==> config.mk <==
export PLATFORM = asap7
export DESIGN_NAME = mem_port_arbiter_flat
export DESIGN_NICKNAME = d
export VERILOG_FILES = /design/src/rtl/mem_port_arbiter_if.sv /design/src/rtl/mem_port_arbiter.sv /design/src/flat_wrapper.sv
export SDC_FILE = /design/constraint.sdc
export NUM_CORES = 1
export LEC_CHECK = 0
export BUFFER_PORTS_ARGS = -buffer_cell BUFx3_ASAP7_75t_R
export CAP_MARGIN = 20
export CORE_UTILIZATION = 40
export CORNER = TC
export DETAILED_ROUTE_END_ITERATION = 16
export PLACE_DENSITY = 0.75
export SYNTH_ARGS = -nofsm -noshare
export SYNTH_HDL_FRONTEND = slang
export SYNTH_SLANG_ARGS = --single-unit
==> constraint.sdc <==
# times in ps, capacitances in fF
create_clock -name clk -period 795 [get_ports clk]
set_input_delay 39.75 -clock clk [delete_from_list [all_inputs] [get_ports clk]]
set_output_delay 39.75 -clock clk [all_outputs]
set_load 3 [all_outputs]
==> src/rtl/mem_port_arbiter_if.sv <==
// Cache-side and memory-side handshake bundle for the shared memory port.
// slave is the arbiter's view; master is the view of the caches and memory together.
interface mem_port_arbiter_if #(
    parameter int NUM_REQ = 2
);
    logic [NUM_REQ-1:0]    req_valid;
    logic [NUM_REQ-1:0]    req_write;
    logic [32*NUM_REQ-1:0] req_addr;
    logic [32*NUM_REQ-1:0] req_wdata;
    logic [31:0]           req_rdata;
    logic [NUM_REQ-1:0]    req_ready;
    logic [31:0]           mem_addr;
    logic [31:0]           mem_wdata;
    logic                  mem_req;
    logic                  mem_write;
    logic [31:0]           mem_rdata;
    logic                  mem_ready;

    modport slave (
        input  req_valid, req_write, req_addr, req_wdata, mem_rdata, mem_ready,
        output req_rdata, req_ready, mem_addr, mem_wdata, mem_req, mem_write
    );

    modport master (
        output req_valid, req_write, req_addr, req_wdata, mem_rdata, mem_ready,
        input  req_rdata, req_ready, mem_addr, mem_wdata, mem_req, mem_write
    );
endinterface

==> src/rtl/mem_port_arbiter.sv <==
// Round-robin share of one memory port between NUM_REQ caches, with a stall watchdog.
// Grant one cycle after request; req_ready is combinational on mem_ready; one bubble between grants.
module mem_port_arbiter #(
    parameter int NUM_REQ = 2,
    parameter int TIMEOUT = 255,
    localparam int IDW    = $clog2(NUM_REQ)
) (
    input  logic                 clk,
    input  logic                 rst_n,
    mem_port_arbiter_if.slave    bus,
    output logic                 busy,
    output logic [IDW-1:0]       grant_id,
    output logic                 timeout_err,
    output logic [15:0]          timeout_count
);
    typedef enum logic {ARB, GRANT} state_t;

    state_t          state, state_nxt;
    logic [IDW-1:0]  rr_ptr, rr_ptr_nxt, grant_nxt, pick, ptr_inc, idx;
    logic [15:0]     wait_cnt, wait_cnt_nxt;
    logic            any_req, abort, gnt_valid, timeout_hit;

    // Cyclic priority search starting at rr_ptr; iterating downward lets the nearest set bit win.
    always_comb begin
        pick    = rr_ptr;
        any_req = 1'b0;
        idx     = '0;
        for (int k = NUM_REQ - 1; k >= 0; k--) begin
            idx = IDW'((int'(rr_ptr) + k) % NUM_REQ);
            if (bus.req_valid[idx]) begin
                pick    = idx;
                any_req = 1'b1;
            end
        end
    end

    assign ptr_inc     = (int'(grant_id) == NUM_REQ - 1) ? '0 : grant_id + IDW'(1);
    assign gnt_valid   = bus.req_valid[grant_id];
    assign timeout_hit = (TIMEOUT != 0) && (wait_cnt == 16'(TIMEOUT - 1));

    always_comb begin
        state_nxt    = state;
        grant_nxt    = grant_id;
        rr_ptr_nxt   = rr_ptr;
        wait_cnt_nxt = wait_cnt;
        abort        = 1'b0;
        case (state)
            ARB: begin
                wait_cnt_nxt = '0;
                if (any_req) begin
                    grant_nxt = pick;
                    state_nxt = GRANT;
                end
            end
            GRANT: begin
                // Completion and requester drop both release the port the same way.
                if (!gnt_valid || bus.mem_ready) begin
                    state_nxt  = ARB;
                    rr_ptr_nxt = ptr_inc;
                end else if (timeout_hit) begin
                    abort      = 1'b1;
                    state_nxt  = ARB;
                    rr_ptr_nxt = ptr_inc;
                end else begin
                    wait_cnt_nxt = wait_cnt + 16'd1;
                end
            end
            default: state_nxt = ARB;
        endcase
    end

    always_ff @(posedge clk or negedge rst_n) begin
        if (!rst_n) begin
            state         <= ARB;
            rr_ptr        <= '0;
            grant_id      <= '0;
            wait_cnt      <= '0;
            timeout_err   <= 1'b0;
            timeout_count <= '0;
        end else begin
            state       <= state_nxt;
            rr_ptr      <= rr_ptr_nxt;
            grant_id    <= grant_nxt;
            wait_cnt    <= wait_cnt_nxt;
            timeout_err <= abort;
            if (abort && timeout_count != 16'hFFFF)
                timeout_count <= timeout_count + 16'd1;
        end
    end

    assign busy          = (state == GRANT);
    assign bus.mem_req   = busy & gnt_valid;
    assign bus.mem_write = busy & bus.req_write[grant_id];
    assign bus.mem_addr  = busy ? bus.req_addr[32*grant_id +: 32]  : 32'd0;
    assign bus.mem_wdata = busy ? bus.req_wdata[32*grant_id +: 32] : 32'd0;
    assign bus.req_rdata = bus.mem_rdata;
    assign bus.req_ready = (bus.mem_req && bus.mem_ready) ? (NUM_REQ'(1) << grant_id) : '0;
endmodule

==> src/flat_wrapper.sv <==
// flat-port wrapper written by rule: the top's interface ports become plain ports
module mem_port_arbiter_flat 
#(
    parameter int NUM_REQ = 2,
    parameter int TIMEOUT = 255,
    localparam int IDW    = $clog2(NUM_REQ)
)
  (clk, rst_n, busy, grant_id, timeout_err, timeout_count, bus_req_valid, bus_req_write, bus_req_addr, bus_req_wdata, bus_mem_rdata, bus_mem_ready, bus_req_rdata, bus_req_ready, bus_mem_addr, bus_mem_wdata, bus_mem_req, bus_mem_write);
  mem_port_arbiter_if #(.NUM_REQ(NUM_REQ)) bus_i ();
  input  logic clk;
  input  logic rst_n;
  output logic busy;
  output logic [IDW-1:0] grant_id;
  output logic timeout_err;
  output logic [15:0] timeout_count;
  input wire logic [$bits(bus_i.req_valid)-1:0] bus_req_valid;
  input wire logic [$bits(bus_i.req_write)-1:0] bus_req_write;
  input wire logic [$bits(bus_i.req_addr)-1:0] bus_req_addr;
  input wire logic [$bits(bus_i.req_wdata)-1:0] bus_req_wdata;
  input wire logic [$bits(bus_i.mem_rdata)-1:0] bus_mem_rdata;
  input wire logic [$bits(bus_i.mem_ready)-1:0] bus_mem_ready;
  output wire logic [$bits(bus_i.req_rdata)-1:0] bus_req_rdata;
  output wire logic [$bits(bus_i.req_ready)-1:0] bus_req_ready;
  output wire logic [$bits(bus_i.mem_addr)-1:0] bus_mem_addr;
  output wire logic [$bits(bus_i.mem_wdata)-1:0] bus_mem_wdata;
  output wire logic [$bits(bus_i.mem_req)-1:0] bus_mem_req;
  output wire logic [$bits(bus_i.mem_write)-1:0] bus_mem_write;
  assign bus_i.req_valid = bus_req_valid;
  assign bus_i.req_write = bus_req_write;
  assign bus_i.req_addr = bus_req_addr;
  assign bus_i.req_wdata = bus_req_wdata;
  assign bus_i.mem_rdata = bus_mem_rdata;
  assign bus_i.mem_ready = bus_mem_ready;
  assign bus_req_rdata = bus_i.req_rdata;
  assign bus_req_ready = bus_i.req_ready;
  assign bus_mem_addr = bus_i.mem_addr;
  assign bus_mem_wdata = bus_i.mem_wdata;
  assign bus_mem_req = bus_i.mem_req;
  assign bus_mem_write = bus_i.mem_write;
  mem_port_arbiter #(.NUM_REQ(NUM_REQ), .TIMEOUT(TIMEOUT)) u_core (.clk(clk), .rst_n(rst_n), .bus(bus_i), .busy(busy), .grant_id(grant_id), .timeout_err(timeout_err), .timeout_count(timeout_count));
endmodule
==> impl_metrics.tcl, run 1 <==
set metrics [dict create \
    root_buffer "BUFx4" \
    drive_gt1_frac 0.605 \
    period_needed_ps 495 \
    dr.first_iter.drc_count 72 \
    drc 0 \
    synth_top_area_share 0.273 \
    dieArea_um2 174 \
    combPwrFrac 0.805 \
    ant_nets 0 \
    synth_area_leaders "DFFASRHQNx1 27%, AND2x2 25%, AO21x1 12%, BUFx2 8.5%, OR3x1 4.6%" \
    place_congestion 0.580 \
    port_buffers 221 \
    grt_max_degree 84 \
    n_antenna_cell 0 \
    hold_violations 0 \
    cts_buffers 5 \
    timing.rr.end "u_core.timeout_count[2]" \
    cpMaxStageDelayCell "INVx2" \
    dp_slack_ps 290 \
    max_cap_violations 0 \
    wl_m3_um 612 \
    yosysTopAreaCell "DFFASRHQNx1" \
    finish.instance_area_um2 69.7 \
    skew_ps 3.38 \
    setup_slack_ps 300 \
    cp-start-kind "register" \
    powerDensity_nw_per_um2 5710 \
    drt-m2-wl_um 542 \
    synth-seq-cells 36 \
    hp-start "bus_req_valid[1]" \
    critical_path_arrival_ps 533 \
    r2r-start "u_core.grant_id" \
    grt_pass1_wl_um 2220 \
    dp_cells 727 \
    finalNonFillerCells 735 \
    clockBufferDepth 2 \
    switchingPower_uw 172 \
    synthAdderAreaFrac 0 \
    seq_area_frac_synth 0.273 \
    cp-end-kind "register" \
    finalCritPeriodShare 0.622 \
    hpwl_um 1180 \
    p_leak_nw 65.0 \
    synthCells 448 \
    route.m4.wl_um 178 \
    async_reset_ff_frac 1.00 \
    htree_levels 2 \
    reg2regPathDepth 6 \
    setup_viol 0 \
    synth_compound_area_frac 0.164 \
    totalWireLength_um 1460 \
    avgViaCountPerCell 6.37 \
    ir_worst_vdd_v 0.00394 \
    maxSlewViolCount 0 \
    layout_commonest_cell "BUFx3" \
    hp-class "input port to register" \
    dr_total_vias 4683 \
    critPathMaxStageDelay_ps 121 \
    areaGrowthSynthToFinish_pct 39.6 \
    cts_sinks 36 \
    die_y_um 13.2 \
    core_area_um2 123 \
    dr.pass1.iters 4 \
    cts_tree "built" \
    row_count 41 \
    crit_chain "BUFx3, INVx2, AOI21x1, OR5x1, OR4x1, XNOR2x2" \
    rrSetupSlack_ps 300 \
    final_net_count 820 \
    placed_area_um2 68.9 \
    fmax_mhz 2020 \
    cts_setup_buffers 0 \
    wire_per_inst_um 1.99 \
    pwr-share-clk 0.087 \
    grt_pass1_vias 4288 \
    start_util 0.406 \
    synth-simple-area-share 0.391 \
    hold_depth 2 \
    intPower_uw 226 \
    grt_overflow 0 \
    status "finished clean" \
    p_sw_frac 0.432 \
    cp_max_fo 70 \
    synthFlopType "DFFASRHQNx1" \
    ys_warn_count 1 \
    netlist_area_um2 50.0 \
    crit_type "register to register" \
    finalSetupTns_ps 0 \
    avgSynthCellArea_um2 0.111 \
    die_w_um 13.2 \
    finalPower_uw 398 \
    pin_count 286 \
    clkLatencyLatePin_ps 55 \
    synth_comb_area_leader "simple AND/OR/NAND/NOR gates" \
    synth_xor_area_frac 0.0569 \
    slew_headroom 0.119 \
    required_ps 834 \
    rsz0062_at_grt "false" \
    min_to "u_core.grant_id" \
    grt.total_usage 0.0975 \
    yosysUniqueCellTypes 28 \
    final_cell_mix "222 x BUFx3, 140 x AND2x2, 70 x AO21x1" \
    clk_pin_slew_ps 22 \
    worst_pin_slew_ps 282 \
    p_seq_frac 0.107 \
]
## power groups by stage
stage	Combinational [mW]	Clock (mW)	Sequential, mW
final	0.321	0.0347	0.0427
after global routing	0.333	0.0366	0.0430
after CTS	0.321	0.0351	0.0427
after detailed placement	0.320	0	0.0437
after global placement	0.318	0	0.0437
after floorplan	0.235	0	0.0412
## worst max-delay path: cells and delay by family (launching register included)
family	cells	cell delay [ps]
AND/OR/NAND/NOR	2	141
buffers and inverters	2	182
XOR/XNOR	1	30
flip-flops	1	57
AO/OA/AOI/OAI	1	58
## registers in the layout (all words and copies together), names as in the netlist
name,count
u_core.busy,1
u_core.grant_id,1
u_core.rr_ptr,1
u_core.timeout_count,16
u_core.timeout_err,1
u_core.wait_cnt,16
## cell families (layout without fill, tap and decap cells)
kind of cell,Yosys count,in the layout
AOI/OAI and AO/OA,88,88
DFF,36,36
buffers and inverters,89,259
xor gates and xnor gates,17,17
other,1,36
and+or+nand+nor,217,217
## per-layer routing
metal,global-route usage,up-vias,part of all wire
M7,0,-,0
M6,0.00498,0,0.0041
M5,0.0462,22,0.084
M4,0.0372,157,0.12
M3,0.172,396,0.42
M2,0.225,2319,0.37
M1,-,1789,-
## final cells by class
type,instances,area [µm²]
Inverter,29,1.30
Tie cell,36,1.57
Tap cell,82,2.39
Sequential cell,36,13.6
Multi-Input combinational cell,322,30.5
Fill cell,693,53.4
Clock buffer,7,0.787
Timing Repair Buffer,223,19.5
## synth_stat cells (all sizes together) (6+ instances only)
cell type  number
OR3            27
NAND2          13
AND2          140
XNOR2          14
OR2             6
BUF            60
OR4            12
DFFASRHQN      36
AND3           10
INV            29
AO21           70
OAI21           8
## worst max path at each step
stage	startpoint	endpoint	slack (ps)	cells after the start
after floorplan	u_core.wait_cnt[3]	u_core.timeout_count[4]	480	6
after global placement	u_core.grant_id	u_core.timeout_count[9]	295	6
after detailed placement	u_core.grant_id	u_core.timeout_count[2]	290	6
after CTS	u_core.grant_id	u_core.timeout_count[2]	286	6
after global routing	u_core.grant_id	u_core.timeout_count[2]	275	6
final	u_core.grant_id	u_core.timeout_count[2]	300	6
## metrics by stage
step	hold slack, ps	util
global placement	58.9	0.559
floorplan	18.6	-
finish	9.47	0.566
CTS	9.44	0.566
global route	9.05	0.566
detailed placement	58.8	0.559
## repair_timing
item,CTS,global route
hold endpoints to repair,22,0
resized for setup,0,0
hold buffers,1,0
(Power assumes the default switching activity.)
==> inputs of run 2 (changes only) <==
clock period = 470 ps   (was 795 ps; I/O delays follow)
==> run 2 against run 1 <==
Compared with the run above:
- count of clock-buffer cells in the layout stayed put
- register-to-register slack got worse by 190 ps
- total power is 70% higher
- hold slack improved by 2.2 ps
- non-clock buffer count rose by 6
- sequential share of layout area down 0.15 points
- first-iteration DRC count fell by 9.7%
- maximum frequency increased by 39%
- final cell count grew 0.95%
- utilization up 0.45 points
- critical path depth is 1 lower
- combinational power rose by 69%
==> impl_metrics.tcl, run 2 (same netlist as run 1, synthesis figures left out) <==
set metrics [dict create \
    status "finished clean" \
    wire_per_inst_um 1.98 \
    clkLatencyLatePin_ps 56 \
    row_count 41 \
    die_y_um 13.2 \
    cts_buffers 5 \
    dp_cells 730 \
    cts_sinks 36 \
    cp_max_fo 28 \
    whs_ps 11.7 \
    port_buffers 221 \
    clockBufferDepth 2 \
    totalWireLength_um 1470 \
    final_net_count 826 \
    grt_pass1_vias 4321 \
    dr.pass1.iters 3 \
    finalNonFillerCells 742 \
    grt_pass1_wl_um 2240 \
    worst_pin_slew_ps 159 \
    grt_overflow 0 \
    period_needed_ps 355 \
    crit_type "register to register" \
    place_congestion 0.549 \
    largestRegisters "u_core.timeout_count (16), u_core.wait_cnt (16)" \
    fmax_mhz 2820 \
    slew_headroom 0.502 \
    rsz0062_at_grt "false" \
    htree_levels 2 \
    dr.first_iter.drc_count 65 \
    cts_tree "built" \
    critPathMaxStageDelay_ps 88 \
    cp-start-kind "register" \
    required_ps 508 \
    grt.total_usage 0.0990 \
    final_cell_mix "225 x BUFx3, 140 x AND2x2, 70 x AO21x1" \
    clk_pin_slew_ps 21 \
    setup_viol 0 \
    crit_chain "INVx2, AOI21x1, OR5x1, OR4x1, XNOR2x2" \
    drc 0 \
    root_buffer "BUFx4" \
    die_w_um 13.2 \
    cts_resized 0 \
    avgViaCountPerCell 6.39 \
    hold_violations 0 \
    cp-end-kind "register" \
    n_antenna_cell 0 \
    finalSetupTns_ps 0 \
    critical_path_arrival_ps 394 \
    start_util 0.406 \
    p_leak_nw 65.5 \
    pin_count 286 \
    areaGrowthSynthToFinish_pct 40.7 \
    hpwl_um 1210 \
    ant_nets 0 \
    ir_worst_vdd_v 0.00712 \
    maxSlewViolCount 0 \
    dieArea_um2 174 \
    grt_max_degree 68 \
    dr_total_vias 4742 \
    powerDensity_nw_per_um2 9630 \
    core_area_um2 123 \
    hp-class "input port to register" \
    skew_ps 3.88 \
    max_cap_violations 0 \
    cpMaxStageDelayCell "OR5x1" \
    drive_gt1_frac 0.609 \
    post-route-util 0.571 \
    layout_commonest_cell "BUFx3" \
    finalCritPeriodShare 0.756 \
]
## run 2: final cells by class
class                   instances  area [µm²]
well taps                      82        2.39
repair buffers                229        20.0
multi-input cells             322        30.5
fillers                       686        52.9
tie cells                      36        1.57
inverters                      29        1.30
clock buffers                   7       0.787
clock inverters                 1      0.0729
flip-flops and latches         36        13.6
## run 2: what timing repair did
| item | in CTS | in global routing |
|---|---|---|
| setup buffers | 0 | 0 |
| hold endpoints to repair | 37 | 0 |
| endpoints found under the setup margin | 0 | 0 |
| hold buffers | 4 | 0 |
## run 2: report_power, final
group          switching, mW  leakage (nW)  internal (mW)
logic                  0.254          59.1          0.289
clock network         0.0298          1.05         0.0310
registers            0.00958          5.39         0.0633
total                  0.294          65.5          0.383
## run 2: per-layer routing
metal / GRT usage / vias to the layer above / wire, µm
M7: 0 / - / 0
M5: 0.0525 / 22 / 133
M6: 0.00498 / 0 / 6
M3: 0.169 / 402 / 596
M4: 0.0475 / 160 / 204
M2: 0.221 / 2360 / 525
M1: - / 1798 / -
## run 2: final timing paths
kind / startpoint / end / slack, ps / cells past startpoint
hold reg to reg: u_core.timeout_count[15] / u_core.timeout_count[15] / 59 / 1
setup / recovery: u_core.grant_id / u_core.timeout_count[9] / 115 / 5
hold / removal: bus_req_valid[0] / u_core.grant_id / 12 / 4
min in group asynchronous: rst_n / u_core.wait_cnt[4] / 22 / 3
max in group asynchronous: rst_n / u_core.wait_cnt[11] / 412 / 3
setup reg to reg: u_core.grant_id / u_core.timeout_count[9] / 115 / 5
## run 2: stage by stage
step,cell area (µm²),total power [mW],setup WS (ps)
6_report,70.3,0.677,115
5_1_grt,70.3,0.704,103
4_1_cts,70.3,0.680,117
3_5_place_dp,69.1,0.616,122
3_3_place_gp,69.1,0.613,128
2_1_floorplan,51.5,0.468,155
## run 2: critical path: cells and delay by family (launching register included)
kind	cells	cell delay [ps]
and+or+nand+nor	2	139
DFF	1	71
buffers and inverters	1	53
AOI/OAI and AO/OA	1	41
xor gates and xnor gates	1	30
